**src/rtl/quant_pkg.sv**
```systemverilog
// Shared quantization constants and output-range helpers for the
// quantize/dequantize stages around the integer matmul array.
package quant_pkg;

  // Default number of fraction bits for Q16.16 activations and scales
  localparam int FRAC_BITS_DEF = 16;

  // X tensor: scale 0.03675, stored as Q16.16 scale and reciprocal
  localparam logic [31:0] SCALE_X     = 32'd2408;
  localparam logic [31:0] INV_SCALE_X = 32'd1783293;

  // Y tensor: scale 0.0625, stored as Q16.16 scale and reciprocal
  localparam logic [31:0] SCALE_Y     = 32'd4096;
  localparam logic [31:0] INV_SCALE_Y = 32'd1048576;

  // Most negative value of a signed two's complement integer of width w
  function automatic longint qmin(input int w);
    return -(64'sd1 <<< (w - 1));
  endfunction

  // Most positive value of a signed two's complement integer of width w
  function automatic longint qmax(input int w);
    return (64'sd1 <<< (w - 1)) - 64'sd1;
  endfunction

endpackage

```
**src/rtl/quant_round_sat.sv**
```systemverilog
// Combinational round-half-away-from-zero and saturation math.
// The two paths are independent so the caller can put a register
// between rounding and clipping.
module quant_round_sat
  import quant_pkg::*;
#(
  parameter int WIDTH_PROD   = 64,
  parameter int WIDTH_OUTPUT = 8,
  parameter int SHIFT        = 32
) (
  input  logic signed [WIDTH_PROD-1:0]   prod_s,
  output logic signed [WIDTH_PROD-1:0]   rnd_s,
  input  logic signed [WIDTH_PROD-1:0]   rnd_r,
  output logic signed [WIDTH_OUTPUT-1:0] q_s,
  output logic                           sat_s
);

  localparam logic signed [WIDTH_PROD-1:0] HALF =
    {{(WIDTH_PROD-1){1'b0}}, 1'b1} << (SHIFT - 1);
  localparam logic signed [WIDTH_PROD-1:0] QMIN_W = WIDTH_PROD'(qmin(WIDTH_OUTPUT));
  localparam logic signed [WIDTH_PROD-1:0] QMAX_W = WIDTH_PROD'(qmax(WIDTH_OUTPUT));

  logic signed [WIDTH_PROD-1:0] mag_s;
  logic signed [WIDTH_PROD-1:0] shifted_s;

  // Round on the magnitude so ties move away from zero for both signs
  always_comb begin
    mag_s     = prod_s;
    shifted_s = '0;
    rnd_s     = '0;
    if (prod_s < 0) begin
      mag_s = -prod_s;
    end else begin
      mag_s = prod_s;
    end
    shifted_s = (mag_s + HALF) >>> SHIFT;
    if (prod_s < 0) begin
      rnd_s = -shifted_s;
    end else begin
      rnd_s = shifted_s;
    end
  end

  // Clip the full-width rounded value; never truncate before comparing
  always_comb begin
    q_s   = '0;
    sat_s = 1'b0;
    if (rnd_r > QMAX_W) begin
      q_s   = QMAX_W[WIDTH_OUTPUT-1:0];
      sat_s = 1'b1;
    end else if (rnd_r < QMIN_W) begin
      q_s   = QMIN_W[WIDTH_OUTPUT-1:0];
      sat_s = 1'b1;
    end else begin
      q_s   = rnd_r[WIDTH_OUTPUT-1:0];
      sat_s = 1'b0;
    end
  end

endmodule

```
**src/rtl/quantize_q16.sv**
```systemverilog
// Q16.16 -> signed integer quantizer: multiply by reciprocal scale,
// round half away from zero, saturate. Fixed 3-cycle latency, one
// sample per cycle, with a batch counter flagging the last result.
module quantize_q16
  import quant_pkg::*;
#(
  parameter int          WIDTH_INPUT     = 32,
  parameter int          WIDTH_OUTPUT    = 8,
  parameter int          FRAC_BITS       = FRAC_BITS_DEF,
  parameter logic [31:0] INV_SCALE       = INV_SCALE_X,
  parameter int          NUM_COUNTER_BIT = 3,
  parameter int          NUM_CALCULATE   = 4
) (
  input  logic                           clk_i,
  input  logic                           rst_i,
  input  logic signed [WIDTH_INPUT-1:0]  din_i,
  input  logic                           valid_i,
  output logic                           valid_o,
  output logic                           done_o,
  output logic                           sat_o,
  output logic signed [WIDTH_OUTPUT-1:0] dout_o
);

  localparam int WIDTH_PROD = 2 * WIDTH_INPUT;
  localparam int SHIFT      = 2 * FRAC_BITS;
  localparam logic [WIDTH_INPUT-1:0] INV_SCALE_U = WIDTH_INPUT'(INV_SCALE);
  localparam logic [NUM_COUNTER_BIT-1:0] CNT_LAST = NUM_COUNTER_BIT'(NUM_CALCULATE - 1);

  logic signed [WIDTH_PROD-1:0]   din_ext_s;
  logic signed [WIDTH_PROD-1:0]   scale_ext_s;
  logic signed [WIDTH_PROD-1:0]   prod_s;
  logic signed [WIDTH_PROD-1:0]   prod_r;
  logic signed [WIDTH_PROD-1:0]   rnd_s;
  logic signed [WIDTH_PROD-1:0]   rnd_r;
  logic signed [WIDTH_OUTPUT-1:0] q_s;
  logic                           sat_s;
  logic                           v1_r;
  logic                           v2_r;
  logic [NUM_COUNTER_BIT-1:0]     cnt_r;

  // The reciprocal scale is always a positive operand, so zero-extend it
  assign din_ext_s   = WIDTH_PROD'(din_i);
  assign scale_ext_s = $signed({{WIDTH_INPUT{1'b0}}, INV_SCALE_U});
  assign prod_s      = din_ext_s * scale_ext_s;

  quant_round_sat #(
    .WIDTH_PROD   (WIDTH_PROD),
    .WIDTH_OUTPUT (WIDTH_OUTPUT),
    .SHIFT        (SHIFT)
  ) u_round_sat (
    .prod_s (prod_r),
    .rnd_s  (rnd_s),
    .rnd_r  (rnd_r),
    .q_s    (q_s),
    .sat_s  (sat_s)
  );

  // Three pipeline stages; data loads every cycle, valid travels alongside
  always_ff @(posedge clk_i) begin
    if (rst_i) begin
      prod_r  <= '0;
      v1_r    <= 1'b0;
      rnd_r   <= '0;
      v2_r    <= 1'b0;
      dout_o  <= '0;
      sat_o   <= 1'b0;
      valid_o <= 1'b0;
    end else begin
      prod_r  <= prod_s;
      v1_r    <= valid_i;
      rnd_r   <= rnd_s;
      v2_r    <= v1_r;
      dout_o  <= q_s;
      sat_o   <= sat_s;
      valid_o <= v2_r;
    end
  end

  // Batch counter advances with the result entering the output register,
  // so done_o is registered and lines up with the last valid_o of a batch
  always_ff @(posedge clk_i) begin
    if (rst_i) begin
      cnt_r  <= '0;
      done_o <= 1'b0;
    end else if (v2_r) begin
      done_o <= (cnt_r == CNT_LAST);
      if (cnt_r == CNT_LAST) begin
        cnt_r <= '0;
      end else begin
        cnt_r <= cnt_r + {{(NUM_COUNTER_BIT-1){1'b0}}, 1'b1};
      end
    end else begin
      cnt_r  <= cnt_r;
      done_o <= 1'b0;
    end
  end

endmodule

```
**config.mk**
```make
export PLATFORM = asap7
export DESIGN_NAME = quantize_q16
export DESIGN_NICKNAME = d
export VERILOG_FILES = /design/src/rtl/quant_pkg.sv /design/src/rtl/quant_round_sat.sv /design/src/rtl/quantize_q16.sv
export SDC_FILE = /design/constraint.sdc
export NUM_CORES = 1
export LEC_CHECK = 0
export ABC_AREA = 1
export BUFFER_PORTS_ARGS = -buffer_cell BUFx2_ASAP7_75t_R
export CAP_MARGIN = 10
export CELL_PAD_IN_SITES_DETAIL_PLACEMENT = 1
export CELL_PAD_IN_SITES_GLOBAL_PLACEMENT = 2
export CORE_MARGIN = 1
export CORE_UTILIZATION = 35
export CORNER = TC
export DETAILED_ROUTE_END_ITERATION = 8
export PLACE_DENSITY_LB_ADDON = 0.1
export RECOVER_POWER = 25
export REMOVE_ABC_BUFFERS = 1
export SLEW_MARGIN = 20
export SYNTH_ARGS = -nofsm -noshare
export SYNTH_HDL_FRONTEND = slang
export SYNTH_SLANG_ARGS = --single-unit
```
**constraint.sdc**
```tcl
# times in ps, capacitances in fF
create_clock -name clk_i -period 1865 [get_ports clk_i]
set_input_delay 373 -clock clk_i [delete_from_list [all_inputs] [get_ports clk_i]]
set_output_delay 373 -clock clk_i [all_outputs]
set_load 2 [all_outputs]
```
**asap7_excerpts/config.mk**
```make
# Excerpt of asap7/config.mk
# The design's config.mk overrides what is set with ?=.
export DONT_USE_CELLS          = *x1p*_ASAP7* *xp*_ASAP7*
export DONT_USE_CELLS          += SDF* ICG*
export IO_PLACER_H             ?= M4
export IO_PLACER_V             ?= M5
export PLACE_DENSITY ?= 0.60
export MIN_ROUTING_LAYER       ?= M2
export MIN_CLK_ROUTING_LAYER   ?= M4
export MAX_ROUTING_LAYER       ?= M7
```
**asap7_excerpts/tech.lef**
```lef
# Excerpt of asap7/lef/asap7_tech_1x_201209.lef
LAYER M1
  TYPE ROUTING ;
  DIRECTION VERTICAL ;
  PITCH 0.036 ;
  WIDTH 0.018 ;
END M1
LAYER M2
  TYPE ROUTING ;
  DIRECTION HORIZONTAL ;
  WIDTH 0.018 ;
  PITCH 0.045 0.036 ;
END M2
LAYER M3
  TYPE ROUTING ;
  DIRECTION VERTICAL ;
  PITCH 0.036 ;
  WIDTH 0.018 ;
END M3
LAYER M4
  TYPE ROUTING ;
  DIRECTION HORIZONTAL ;
  PITCH 0.048 ;
  WIDTH 0.024 ;
END M4
LAYER M5
  TYPE ROUTING ;
  DIRECTION VERTICAL ;
  PITCH 0.048 ;
  WIDTH 0.024 ;
END M5
LAYER M6
  TYPE ROUTING ;
  DIRECTION HORIZONTAL ;
  PITCH 0.064 ;
  WIDTH 0.032 ;
END M6
LAYER M7
  TYPE ROUTING ;
  DIRECTION VERTICAL ;
  PITCH 0.064 ;
  WIDTH 0.032 ;
  TYPE ROUTING ;
  DIRECTION VERTICAL ;
END M7
# Excerpt of asap7/lef/asap7sc7p5t_28_R_1x_220121a.lef
SITE asap7sc7p5t
  CLASS CORE ;
  SIZE 0.054 BY 0.270 ;
END asap7sc7p5t
```
**asap7_excerpts/setRC.tcl**
```tcl
# Excerpt of asap7/setRC.tcl
# Resistance in kohm and capacitance in fF, per um of wire. Final timing uses extracted values instead.
set_layer_rc -layer M2 -resistance 4.62311E-02 -capacitance 1.84542E-01
set_layer_rc -layer M3 -resistance 3.63251E-02 -capacitance 1.53955E-01
set_layer_rc -layer M4 -resistance 2.03083E-02 -capacitance 1.89434E-01
set_layer_rc -layer M5 -resistance 1.93005E-02 -capacitance 1.71593E-01
set_layer_rc -layer M6 -resistance 1.18619E-02 -capacitance 1.76146E-01
set_layer_rc -layer M7 -resistance 1.25311E-02 -capacitance 1.47030E-01
set_wire_rc -signal -resistance 3.23151E-02 -capacitance 1.73323E-01
set_wire_rc -clock -resistance 5.13971E-02 -capacitance 1.44549E-01
```
**asap7_excerpts/cells.lib**
```liberty
/* An excerpt, not the whole library; the values are those that the flow read. It holds, for a
   selection of cell families, the type with the most total area after synthesis (run 1). It also
   covers part of the worst setup path after synthesis (run 1). Delay tables are given for some arcs
   of that path, cut to the rows and columns near its slews and loads. Of an arc's conditions, only
   those that set its delay on the path are kept. Further tables are examples, with their first few
   index points only. Units and nominal conditions, the same in each file, are given once. Other
   cells, attributes and tables are omitted. */
/* asap7/lib/NLDM/asap7sc7p5t_AO_RVT_TT_nldm_211120.lib.gz */
library (asap7sc7p5t_AO_RVT_TT_nldm_211120) {
  delay_model : table_lookup;
  capacitive_load_unit (1,ff);
  leakage_power_unit : "1pW";
  time_unit : "1ps";
  voltage_unit : "1V";
  input_threshold_pct_fall : 50;
  input_threshold_pct_rise : 50;
  nom_temperature : 25;
  nom_voltage : 0.7;
  output_threshold_pct_fall : 50;
  output_threshold_pct_rise : 50;
  slew_lower_threshold_pct_fall : 10;
  slew_lower_threshold_pct_rise : 10;
  slew_upper_threshold_pct_fall : 90;
  slew_upper_threshold_pct_rise : 90;
  operating_conditions (PVT_0P7V_25C) {
    process : 1;
    temperature : 25;
    voltage : 0.7;
  }
  lu_table_template (delay_template_7x7_x1) {
    variable_1 : input_net_transition;
    variable_2 : total_output_net_capacitance;
  }
  cell (AOI21x1_ASAP7_75t_R) {
    area : 0.11664;
    pin (Y) {
      direction : output;
      function : "(!A1 * !B) + (!A2 * !B)";
      timing () {
        related_pin : "A2";
        timing_sense : negative_unate;
        timing_type : combinational;
        cell_fall (delay_template_7x7_x1) {
          index_1 ("5, 10, 20");
          index_2 ("1.44, 2.88, 5.76");
          values ( \
            "9.91174, 14.0489, 22.2616", \
            "11.1392, 15.2868, 23.5011", \
            "13.3614, 17.7008, 25.9404" \
          );
        }
      }
    }
    pin (A1) {
      direction : input;
      capacitance : 1.11252;
    }
    pin (A2) {
      direction : input;
      capacitance : 0.963289;
    }
    pin (B) {
      direction : input;
      capacitance : 1.13437;
    }
  }
}
/* asap7/lib/NLDM/asap7sc7p5t_INVBUF_RVT_TT_nldm_220122.lib.gz */
library (asap7sc7p5t_INVBUF_RVT_TT_nldm_211120) {
  lu_table_template (delay_template_7x7_x1) {
    variable_1 : input_net_transition;
    variable_2 : total_output_net_capacitance;
  }
  cell (INVx1_ASAP7_75t_R) {
    area : 0.04374;
    leakage_power () {
      value : 51.1588;
    }
    pin (Y) {
      direction : output;
      function : "!A";
      timing () {
        related_pin : "A";
        timing_sense : negative_unate;
        timing_type : combinational;
        cell_rise (delay_template_7x7_x1) {
          index_1 ("20, 40");
          index_2 ("0.72, 1.44, 2.88, 5.76, 11.52");
          values ( \
            "11.5932, 15.2686, 21.1646, 32.4575, 55.0418", \
            "15.6899, 20.6986, 28.2361, 39.9619, 62.513" \
          );
        }
      }
    }
    pin (A) {
      direction : input;
      capacitance : 0.619928;
    }
  }
}
/* asap7/lib/NLDM/asap7sc7p5t_OA_RVT_TT_nldm_211120.lib.gz */
library (asap7sc7p5t_OA_RVT_TT_nldm_211120) {
  lu_table_template (delay_template_7x7_x1) {
    variable_1 : input_net_transition;
    variable_2 : total_output_net_capacitance;
  }
  cell (OAI21x1_ASAP7_75t_R) {
    area : 0.11664;
    pin (Y) {
      direction : output;
      function : "(!A1 * !A2) + (!B)";
      timing () {
        related_pin : "A2";
        timing_sense : negative_unate;
        timing_type : combinational;
        cell_rise (delay_template_7x7_x1) {
          index_1 ("20, 40");
          index_2 ("0.72, 1.44, 2.88");
          values ( \
            "14.1583, 17.2087, 22.8561", \
            "17.7709, 21.4119, 27.9083" \
          );
        }
      }
    }
    pin (A1) {
      direction : input;
      capacitance : 1.1124;
    }
    pin (A2) {
      direction : input;
      capacitance : 0.952497;
    }
    pin (B) {
      direction : input;
      capacitance : 1.25069;
    }
  }
}
/* asap7/lib/NLDM/asap7sc7p5t_SEQ_RVT_TT_nldm_220123.lib */
library (asap7sc7p5t_SEQ_RVT_TT_nldm_220123) {
  cell (DFFHQNx1_ASAP7_75t_R) {
    area : 0.2916;
    leakage_power () {
      value : 229.737;
    }
    pin (QN) {
      direction : output;
      function : "IQN";
    }
    pin (CLK) {
      direction : input;
      capacitance : 0.474736;
    }
    pin (D) {
      direction : input;
      capacitance : 0.558822;
    }
    ff (IQN,IQNN) {
      clocked_on : "CLK";
      next_state : "!D";
    }
  }
}
/* asap7/lib/NLDM/asap7sc7p5t_SIMPLE_RVT_TT_nldm_211120.lib.gz */
library (asap7sc7p5t_SIMPLE_RVT_TT_nldm_211120) {
  lu_table_template (delay_template_7x7_x1) {
    variable_1 : input_net_transition;
    variable_2 : total_output_net_capacitance;
  }
  power_lut_template (power_template_7x7_x1) {
    variable_1 : input_transition_time;
    variable_2 : total_output_net_capacitance;
  }
  cell (FAx1_ASAP7_75t_R) {
    area : 0.20412;
    leakage_power () {
      value : 212.189;
    }
    pin (CON) {
      direction : output;
      function : "(!A * !B) + (!A * !CI) + (!B * !CI)";
      timing () {
        related_pin : "B";
        timing_sense : negative_unate;
        timing_type : combinational;
        when : "(!A * CI)";
        cell_rise (delay_template_7x7_x1) {
          index_1 ("20, 40, 80");
          index_2 ("0.72, 1.44, 2.88");
          values ( \
            "25.1712, 31.0582, 42.4856", \
            "31.3969, 37.3889, 48.8179", \
            "40.8673, 48.7859, 62.1696" \
          );
        }
      }
      internal_power () {
        related_pin : "CI";
        when : "(!A * B)";
        rise_power (power_template_7x7_x1) {
          index_1 ("5, 10, 20");
          index_2 ("0.72, 1.44, 2.88");
          values ( \
            "0.210659, 0.211477, 0.212252", \
            "0.209169, 0.209889, 0.210842", \
            "0.204622, 0.206806, 0.208157" \
          );
        }
      }
    }
    pin (SN) {
      direction : output;
      function : "(A * B * !CI) + (A * !B * CI) + (!A * B * CI) + (!A * !B * !CI)";
    }
    pin (A) {
      direction : input;
      capacitance : 1.82696;
    }
    pin (B) {
      direction : input;
      capacitance : 1.99671;
    }
    pin (CI) {
      direction : input;
      capacitance : 1.49446;
    }
  }
  cell (NAND2x2_ASAP7_75t_R) {
    area : 0.1458;
    pin (Y) {
      direction : output;
      function : "(!A) + (!B)";
      timing () {
        related_pin : "B";
        timing_sense : negative_unate;
        timing_type : combinational;
        cell_rise (delay_template_7x7_x1) {
          index_1 ("10, 20");
          index_2 ("1.44, 2.88");
          values ( \
            "10.295, 13.3457", \
            "13.4508, 16.9193" \
          );
        }
      }
    }
    pin (A) {
      direction : input;
      capacitance : 1.92205;
    }
    pin (B) {
      direction : input;
      capacitance : 2.03952;
    }
  }
  cell (NOR2x1_ASAP7_75t_R) {
    area : 0.08748;
    pin (Y) {
      direction : output;
      function : "(!A * !B)";
      timing () {
        related_pin : "B";
        timing_sense : negative_unate;
        timing_type : combinational;
        cell_rise (delay_template_7x7_x1) {
          index_1 ("5, 10, 20");
          index_2 ("0.72, 1.44, 2.88");
          values ( \
            "8.21993, 11.1629, 16.8677", \
            "9.71345, 12.7294, 18.3724", \
            "12.2779, 15.8252, 21.623" \
          );
        }
      }
    }
    pin (A) {
      direction : input;
      capacitance : 1.00136;
    }
    pin (B) {
      direction : input;
      capacitance : 1.01718;
    }
  }
  cell (XOR2x2_ASAP7_75t_R) {
    area : 0.16038;
    leakage_power () {
      value : 239.295;
    }
    pin (Y) {
      direction : output;
      function : "(A * !B) + (!A * B)";
      timing () {
        related_pin : "A";
        timing_sense : positive_unate;
        timing_type : combinational;
        when : "!B";
        cell_fall (delay_template_7x7_x1) {
          index_1 ("10, 20, 40, 80");
          index_2 ("1.44, 2.88, 5.76, 11.52");
          values ( \
            "27.5639, 31.1877, 37.0978, 47.3571", \
            "30.7629, 34.3756, 40.287, 50.5458", \
            "37.2892, 40.904, 46.8308, 57.1119", \
            "47.2866, 51.0769, 57.1851, 67.6485" \
          );
        }
      }
      timing () {
        related_pin : "A";
        timing_sense : negative_unate;
        timing_type : combinational;
        when : "B";
        cell_fall (delay_template_7x7_x1) {
          index_1 ("10, 20, 40, 80");
          index_2 ("1.44, 2.88, 5.76");
          values ( \
            "27.7236, 30.7287, 35.8752", \
            "30.4971, 33.4898, 38.6542", \
            "34.4458, 37.431, 42.6306", \
            "39.7311, 42.7322, 47.9061" \
          );
        }
      }
    }
    pin (A) {
      direction : input;
      capacitance : 0.920837;
    }
    pin (B) {
      direction : input;
      capacitance : 0.972031;
    }
  }
}
```
Cells and area after synthesis (run 1), for the excerpt's cell types
{ "synth_cells_by_type": {"columns": ["cell_type", "count", "area_um2"], "rows": [
  ["FAx1", 337, 68.788],
  ["XOR2x2", 268, 42.982],
  ["DFFHQNx1", 92, 26.827],
  ["INVx1", 555, 24.276],
  ["NOR2x1", 179, 15.659],
  ["AOI21x1", 126, 14.697],
  ["OAI21x1", 77, 8.981],
  ["NAND2x2", 14, 2.041],
  ["other types (38)", 848, 82.698],
  ["total", 2496, 286.949]
]} }

Cell delays on the worst setup path before layout (run 1)
No wires, ideal clock.
{ "synth_path_start": {"path_kind": "input-to-reg", "input_arrival_ps": 373.0} }
{ "synth_path_arcs": {"columns": ["cell_type", "arc", "edge_in_out", "input_transition_ps", "load_fF", "cell_delay_ps", "t_out_ps"], "rows": [
  ["BUFx2", "A -> Y", "fall -> fall", 0.0, 3.94, 21.7, 394.7],
  ["BUFx2", "A -> Y", "fall -> fall", 17.8, 6.69, 32.8, 427.5],
  ["INVx1", "A -> Y", "fall -> rise", 26.7, 8.35, 45.2, 472.7],
  ["FAx1", "B -> SN", "rise -> fall", 76.1, 2.00, 83.1, 555.8],
  ["FAx1", "B -> SN", "fall -> fall", 56.6, 2.00, 76.9, 632.6],
  ["FAx1", "B -> CON", "fall -> rise", 53.9, 2.00, 46.0, 678.7],
  ["FAx1", "B -> SN", "rise -> fall", 60.6, 1.49, 68.5, 747.2],
  ["FAx1", "CI -> SN", "fall -> fall", 46.7, 2.00, 73.6, 820.8],
  ["FAx1", "B -> CON", "fall -> rise", 54.5, 0.62, 33.9, 854.7],
  ["FAx1", "CON -> SN", "rise -> fall", 41.6, 0.62, 17.8, 872.5],
  ["INVx1", "A -> Y", "fall -> rise", 29.4, 2.00, 20.4, 892.9],
  ["FAx1", "B -> SN", "rise -> fall", 24.7, 1.92, 65.5, 958.4],
  ["XOR2x2", "A -> Y", "fall -> fall", 47.0, 3.78, 44.5, 1003.0],
  ["AO21x1", "A1 -> Y", "fall -> fall", 20.2, 2.56, 31.6, 1034.6],
  ["AO21x1", "A1 -> Y", "fall -> fall", 21.8, 1.12, 26.6, 1061.2],
  ["AO21x1", "A1 -> Y", "fall -> fall", 12.6, 0.57, 21.4, 1082.6],
  ["AO21x2", "B -> Y", "fall -> fall", 9.0, 3.59, 31.3, 1113.9],
  ["NAND2x2", "B -> Y", "fall -> rise", 18.5, 2.52, 15.5, 1129.4],
  ["AOI21x1", "A2 -> Y", "rise -> fall", 18.2, 2.49, 16.1, 1145.5],
  ["OAI21x1", "A2 -> Y", "fall -> rise", 24.2, 0.84, 15.4, 1160.9],
  ["XOR2x2", "A -> Y", "rise -> fall", 17.6, 1.01, 29.0, 1189.9],
  ["NOR2x1", "B -> Y", "fall -> rise", 10.5, 0.56, 9.2, 1199.1]
]} }
{ "synth_path_end": {"arrival_ps": 1199.1, "t_required_ps": 1844.3, "setup_slack_ps": 645.3} }

==> flow_summary_export.csv, run 1 <==
group,metric,value,unit
status,outcome,"completed",
setup_path,r2r_cells,15,
grt,grt_pass1_vias,18386,
placed_design,dp_hpwl,6.42,mm
min_path,holdPathEnd,"v2_r",
setup_path,critPathLaunchType,"primary input",
cts,clkSinkCount,92,
grt,m3_usage,19.9,%
setup_path,end_kind,"flip-flop",
setup_path,criticalPathCategory,"in -> reg",
floorplan,core,810,sq um
sta,period_share,65.6,%
cts,cts-root-buf,"BUFx8",
placed_design,routabilityCongestion,0.603,
routing,antenna_left,0,
cts,cts_tree,"done",
synth,syn_avg_cell_area,0.115,sq um
cells_and_area,drive_gt1_share,27.2,%
grt,grt_pass1_wl,10.9,mm
routing,drt-vias-per-instance,6.80,
cells_and_area,areaGrowthSynthToFinish,2.96,%
sta,worstMarginPinSlew,277,ps
cells_and_area,mostFrequentLayoutCells,"INVx1, FAx1, XOR2x2",
cells_and_area,regArea,26.8,sq um
routing,vias,18766,
setup_path,crit_family,"adder cells",
routing,dr.pass1.iters,4,
cells_and_area,fillCellCount,5021,
cts,clkTransAtPathRegs,19,ps
sta,setup_violations,0,
sta,tns,0,ps
cells_and_area,final_cell_area,295,sq um
synth,postSynthCellCount,2496,
setup_path,regToRegSetupSlack,1295,ps
setup_path,slowest_stage,"FAx1",
cts,cts.repair.resized,0,
routing,wirelength,7.10,mm
synth,yosys_register_bits,92,
setup_path,cp_common_cell,"FAx1",
flow_run,drv_cap,0,
cells_and_area,antenna_cells,0,
synth,synth_flop_cell,"DFFHQNx1",
placed_design,placed_cell_area,293,sq um
grt,grt_overflow_total,0,
setup_path,critPathBufInv,6,
floorplan,pin_count,46,
cts,postCtsSetupRepairBufs,0,
cells_and_area,multiInputGateArea,230,sq um
synth,ys_types,46,
sta,maxSlewViolCount,0,
setup_path,r2r-end,"rnd_r[18]",
cts,cts_htree_levels,3,
setup_path,worst_ep_arrival_time,1261,ps
floorplan,initial_core_util,35.4,%
floorplan,die_y,30.6,microns
grt,grtUsageTotal,9.33,%
grt,top_usage_layer,"M2",
min_path,min_from,"v1_r",
cts,cts_hold_buf,0,
setup_path,path_cells,"BUFx2, INVx1, FAx1, FAx1, FAx1, FAx1, INVx1, FAx1, INVx1, FAx1, INVx1, FAx1, XOR2x2, AND2x2, AND3x1, INVx1, AOI21x1, OAI21x1, AOI21x1, OAI21x1, AO21x1, AOI21x1",
routing,drc,0,
synth,synthArstFlopShare,0,%
sta,finalCriticalPeriod,1223,ps
setup_path,path_max_fanout,13,
min_path,hold_depth,1,
routing,drtIter0Drc,467,
cells_and_area,layout_commonest_cell,"INVx1",
min_path,hp-class,"reg -> reg",
synth,seq_area_frac_synth,9.35,%
placed_design,io_buffer_count,45,
setup_path,r2r-start,"prod_r[62]",
synth,yosysWarnings,1,
grt,m4_usage,1.22,%
sta,hold_viol_final,0,
grt,grtUsagem2,22.9,%
setup_path,crit_required,1903,ps
floorplan,die-area,938,sq um
cells_and_area,fin_nets,2863,
cts,clk_latency,57,ps
sta,max_slew_margin,13.3,%
setup_path,max_stage_delay,88,ps
grt,grt_max_degree,43,
sta,skew,4.11,ps
routing,wl_per_cell,2.57,microns
cells_and_area,final_core_util,36.5,%
cts,clockBufferDepth,2,
synth,syn_area,287,sq um
cts,cts_buffers,9,
sta,max_freq,0.817,GHz
sta,rsz0062_at_grt,"no",
floorplan,die_w,30.6,microns
floorplan,rows,105,
## cells in the mapped netlist, types with 2 or more instances
master,instances,area (sq um)
INVx1,555,24.3
FAx1,337,68.8
XOR2x2,268,43.0
AND2x2,214,18.7
NOR2x1,179,15.7
AO21x1,148,12.9
AOI21x1,126,14.7
NAND2x1,112,9.80
DFFHQNx1,92,26.8
AND3x1,86,7.52
OAI21x1,77,8.98
BUFx2,56,4.08
OA21x2,43,4.39
NAND3x1,36,5.77
OR3x1,24,2.10
XNOR2x2,24,3.85
NAND2x2,14,2.04
NOR3x1,13,2.08
AND4x1,11,1.12
MAJx2,11,1.44
NOR2x2,11,1.60
INVx2,8,0.467
OR4x1,5,0.510
AO21x2,4,0.408
BUFx6f,4,0.583
AND2x4,3,0.437
AND5x1,3,0.350
AO221x1,3,0.437
AO32x1,3,0.350
BUFx3,3,0.262
OR2x2,3,0.262
BUFx4f,2,0.233
INVx4,2,0.175
NAND3x2,2,0.583
OR5x1,2,0.233
XOR2x1,2,0.350
## state kept, by name, summed over array words and instances, names as in the netlist
| register | count |
|---|---|
| prod_r | 53 |
| rnd_r | 23 |
| dout_o | 8 |
| cnt_r | 3 |
| done_o | 1 |
| sat_o | 1 |
| v1_r | 1 |
| v2_r | 1 |
| valid_o | 1 |
## final cells by class
cell class | count | share of cell area (%)
Clock buffer | 11 | 0.627
Clock inverter | 5 | 0.178
Inverter | 566 | 8.46
Multi-Input combinational cell | 1772 | 77.8
Sequential cell | 92 | 9.08
Tap cell | 263 | 2.60
Timing Repair Buffer | 50 | 1.25
## per-stage QoR
stage,instances,hold WS [ps],setup slack (ps)
floorplan,2430,47.7,711
global placement,2743,50.2,593
detailed placement,2743,50.7,584
CTS,2759,49.0,648
global route,2759,50.6,604
finish,2759,48.3,642
## worst max-delay path by stage
stage          cells after the start      start          to  slack, ps
6_report                          22  din_i[12]  prod_r[46]        642
5_1_grt                           22  din_i[12]  prod_r[46]        604
4_1_cts                           22  din_i[12]  prod_r[46]        648
3_5_place_dp                      23  din_i[12]  prod_r[42]        584
3_3_place_gp                      23  din_i[11]  prod_r[48]        593
2_1_floorplan                     19   din_i[8]  prod_r[45]        711
## cells by family (layout without fill, tap and decap cells)
kind of cell / Yosys count / after routing / share of synthesized area [%]
simple gates: 719 / 719 / 24.1
buf+inv: 632 / 632 / 10.5
compound gates: 410 / 410 / 15.1
fa+ha+maj: 348 / 348 / 24.5
xor+xnor: 295 / 295 / 16.5
flops: 92 / 92 / 9.35
## metal layers
metal,vias to the layer above,wire (microns)
M1,6826,-
M2,11275,3010
M3,623,3690
M4,42,343
M5,0,56
M6,0,0
M7,-,0
Power of run 1 is not shown: default switching activity piles up to over one toggle a cycle in this logic, so the estimate is an artifact.
==> run 2, diff against run 1 <==
clock period = 1185 ps   (was 1865 ps; I/O delays follow)
==> flow_summary_export.csv, run 2 (synthesis results as in run 1) <==
group,metric,value,unit
status,outcome,"completed",
cts,clockBufferDepth,2,
cells_and_area,largest_reg_flops,53,
floorplan,die_w,30.6,microns
floorplan,core,810,sq um
cells_and_area,layout_commonest_cell,"INVx1",
sta,finalCriticalPeriod,1066,ps
cts,cts_hold_buf,0,
setup_path,end_kind,"flip-flop",
routing,wl_per_cell,2.54,microns
routing,dr.pass1.iters,4,
grt,grt_pass1_wl,10.9,mm
setup_path,critPathBufInv,5,
cts,cts_buffers,9,
cts,cts.repair.resized,0,
placed_design,dp_hpwl,6.41,mm
setup_path,worst_ep_arrival_time,1107,ps
floorplan,pin_count,46,
floorplan,die_y,30.6,microns
sta,worstMarginPinSlew,315,ps
placed_design,io_buffer_count,45,
cells_and_area,drive_gt1_share,28.0,%
flow_run,drv_cap,0,
setup_path,cp_common_cell,"FAx1",
routing,antenna_left,0,
cells_and_area,top_regs,"prod_r x53, rnd_r x23, dout_o x8",
cts,cts_tree,"done",
sta,period_share,90.0,%
sta,max_slew_margin,1.66,%
cells_and_area,fin_nets,2894,
grt,grt_overflow_total,0,
routing,drc,0,
sta,maxSlewViolCount,0,
cells_and_area,top_register,"prod_r",
grt,grtUsageTotal,9.33,%
sta,hold_viol_final,0,
sta,max_freq,0.938,GHz
sta,tns,0,ps
sta,setup_violations,0,
floorplan,die-area,938,sq um
cells_and_area,mostFrequentLayoutCells,"INVx1, FAx1, XOR2x2",
cts,clkTransAtPathRegs,17,ps
cts,postCtsSetupRepairBufs,0,
cells_and_area,antenna_cells,0,
cts,cts-root-buf,"BUFx8",
cells_and_area,fillCellCount,5006,
placed_design,routabilityCongestion,0.590,
cts,clkSinkCount,92,
setup_path,path_max_fanout,12,
cells_and_area,areaGrowthSynthToFinish,3.98,%
sta,skew,3.72,ps
grt,grt_max_degree,46,
setup_path,path_cells,"BUFx2, INVx1, FAx1, FAx1, FAx1, INVx1, FAx1, FAx1, INVx1, FAx1, INVx1, FAx1, XOR2x2, AO21x1, AO21x1, AO21x1, AO21x1, AO21x1, AOI21x1, OAI21x1, AOI21x1",
setup_path,crit_family,"adder cells",
setup_path,crit_required,1226,ps
routing,drtIter0Drc,529,
floorplan,rows,105,
setup_path,slowest_stage,"FAx1",
routing,vias,18904,
min_path,hp-class,"reg -> reg",
setup_path,max_stage_delay,83,ps
routing,wirelength,7.10,mm
setup_path,critPathLaunchType,"primary input",
cts,cts_htree_levels,3,
floorplan,initial_core_util,35.4,%
sta,rsz0062_at_grt,"no",
setup_path,criticalPathCategory,"in -> reg",
routing,drt-vias-per-instance,6.78,
grt,grt_pass1_vias,18618,
cts,clk_latency,57,ps
run 2: final timing paths:
path | from | end | slack, ps | depth (start not counted)
setup reg to reg | prod_r[62] | rnd_r[19] | 621 | 15
hold reg to reg | v1_r | v2_r | 49 | 1
setup / recovery | din_i[26] | prod_r[51] | 119 | 21
hold / removal | v1_r | v2_r | 49 | 1
run 2: layout make-up:
class,instances,area [sq um],share of cell area [%]
clock buffers,12,2.20,0.738
clock inverters,2,0.394,0.132
inverters,566,25.0,8.38
multi-input cells,1772,230,77.0
flip-flops and latches,92,26.8,8.99
well taps,263,7.67,2.57
repair buffers,81,6.42,2.15
run 2: metal layers:
metal	global-route usage, %	wire length [microns]	vias up
M7	0	0	-
M6	0	0	0
M5	1.14	78	0
M4	1.08	358	43
M3	19.7	3650	656
M2	23.1	3000	11313
M1	-	-	6892
run 2: metrics by stage:
| stage | hold WS [ps] | setup WS (ps) | std cells | cell area, sq um | util (%) |
|---|---|---|---|---|---|
| after floorplan | 47.7 | 167 | 2430 | 282 | - |
| after global placement | 50.0 | 64.8 | 2774 | 296 | 36.5 |
| after detailed placement | 52.5 | 53.5 | 2774 | 296 | 36.5 |
| after CTS | 49.4 | 119 | 2788 | 298 | 36.8 |
| after global routing | 51.6 | 80.5 | 2788 | 298 | 36.8 |
| final | 48.8 | 119 | 2788 | 298 | 36.8 |
Power of run 2 is left out for the same reason.
==> run 3, diff against run 2 <==
CAP_MARGIN = 15   (was 10)
CORE_UTILIZATION = 42   (was 35)
SYNTH_HIERARCHICAL = 1   (was default)
SYNTH_MINIMUM_KEEP_SIZE = 0   (was default)
==> flow_summary_export.csv, run 3 <==
group,metric,value,unit
cts,cts_tree,"done",
synth,synth_common_cells,"INVx1, NOR2x1, FAx1",
grt,grtUsageTotal,11.0,%
cells_and_area,drive_gt1_share,26.1,%
synth,yosysWarnings,33,
floorplan,die-area,975,sq um
cts,cts.repair.resized,0,
cts,clkSinkCount,133,
min_path,hp-class,"reg -> reg",
sta,finalCriticalPeriod,1124,ps
synth,synthArstFlopShare,0,%
setup_path,max_stage_delay,89,ps
floorplan,die_w,31.2,microns
placed_design,placed_cell_area,366,sq um
cells_and_area,top_register,"rnd_r",
sta,maxSlewViolCount,45,
setup_path,path_max_fanout,8,
floorplan,pin_count,46,
cts,clockBufferDepth,2,
flow_run,drv_cap,0,
status,violations,"max-slew violations",
cts,cts_htree_levels,4,
routing,drt-vias-per-instance,6.78,
synth,syn_avg_cell_area,0.111,sq um
setup_path,crit_family,"adder cells",
grt,grt_pass1_vias,24021,
cells_and_area,mostFrequentLayoutCells,"INVx1, NOR2x1, FAx1",
floorplan,rows,107,
placed_design,routabilityCongestion,0.609,
sta,whs,49.6,ps
routing,wl_per_cell,2.46,microns
grt,grt_pass1_wl,13.4,mm
setup_path,critPathBufInv,4,
cells_and_area,stdcell_count,3521,
setup_path,regToRegSetupSlack,388,ps
cts,cts_hold_buf,0,
placed_design,dp.cells,3489,
floorplan,initial_core_util,42.6,%
cells_and_area,largest_reg_flops,64,
cells_and_area,areaGrowthSynthToFinish,4.48,%
cts,cts-root-buf,"BUFx8",
grt,m3_usage,26.3,%
cts,clkTransAtPathRegs,13,ps
sta,setup_violations,0,
synth,yosysMostFrequentCell,"INVx1",
sta,skew,10.7,ps
routing,vias,23883,
routing,antenna_left,0,
routing,dr.pass1.iters,4,
grt,grtUsagem2,23.9,%
setup_path,slowest_stage,"FAx1",
sta,tns,0,ps
cts,cts_buffers,17,
status,outcome,"finished, violations left",
grt,m4_usage,0.992,%
setup_path,crit_required,1241,ps
synth,postSynthCellCount,3229,
grt,top_usage_layer,"M3",
setup_path,criticalPathCategory,"in -> reg",
synth,yosys_register_bits,133,
sta,max_slew_margin,-27.4,%
routing,wirelength,8.65,mm
grt,grt_max_degree,53,
setup_path,path_cells,"BUFx2, INVx1, BUFx3, FAx1, FAx1, FAx1, FAx1, FAx1, FAx1, INVx1, FAx1, XOR2x2, AO21x1, AO21x1, AO21x1, AO21x1, AO21x1, AOI21x1, OAI21x1, AO21x1, AO21x1, XNOR2x2, NOR2x1",
placed_design,dp_hpwl,7.90,mm
routing,drc,0,
setup_path,critPathLaunchType,"primary input",
synth,synth_flop_cell,"DFFHQNx1",
sta,max_freq,0.890,GHz
floorplan,core,842,sq um
grt,grt_overflow_total,0,
sta,period_share,94.9,%
cells_and_area,antenna_cells,0,
floorplan,die_y,31.2,microns
cts,clk_latency,83,ps
placed_design,io_buffer_count,45,
cells_and_area,fin_nets,3614,
cts,postCtsSetupRepairBufs,0,
synth,syn_area,359,sq um
cells_and_area,top_regs,"rnd_r x64, prod_r x53, dout_o x8",
sta,rsz0062_at_grt,"no",
cells_and_area,layout_commonest_cell,"INVx1",
synth,seq_area_frac_synth,10.8,%
cells_and_area,final_cell_area,375,sq um
sta,hold_viol_final,0,
setup_path,end_kind,"flip-flop",
synth,ys_types,46,
sta,worstMarginPinSlew,408,ps
synth,netlist.area_leader.share,19.3,%
setup_path,worst_ep_arrival_time,1180,ps
routing,drtIter0Drc,466,
synth,synth.top_cells.by_area,"FAx1, XOR2x2, DFFHQNx1",
synth,yosysTopAreaCell,"FAx1",
run 3: layout make-up:
class	count	area (sq um)
Tap cell	268	7.81
Timing Repair Buffer	96	7.71
Sequential cell	133	38.8
Clock buffer	19	5.95
Fill cell	5861	468
Clock inverter	13	2.74
Multi-Input combinational cell	2276	280
Inverter	716	31.7
run 3: layer usage:
| metal | wire length (microns) | vias to the layer above |
|---|---|---|
| M7 | 0 | - |
| M6 | 0 | 0 |
| M5 | 80 | 0 |
| M4 | 409 | 47 |
| M3 | 4970 | 902 |
| M2 | 3190 | 14004 |
| M1 | - | 8930 |
run 3: path summary, 6_finish.rpt:
path               from         end  cells past startpoint
max            din_i[9]  prod_r[41]                     23
min                v1_r        v2_r                      1
max reg2reg  prod_r[52]   rnd_r[36]                     19
min reg2reg        v1_r        v2_r                      1
run 3: kinds of logic (layout without fill, tap and decap cells):
family	Yosys count	in the layout	share of synthesized area, %
buf+inv	820	844	11.1
compound gates	445	445	13.3
flops	133	133	10.8
simple gates	1151	1151	30.3
xor+xnor	333	333	14.9
fa+ha+maj	347	347	19.6
run 3: per-stage QoR:
step,utilization (%),setup WS [ps]
2_1_floorplan,-,-31.9
3_3_place_gp,43.5,-5.41
3_5_place_dp,43.5,-18.7
4_1_cts,44.5,65.5
5_1_grt,44.5,21.2
6_report,44.5,61.0
Power of run 3 is left out for the same reason.
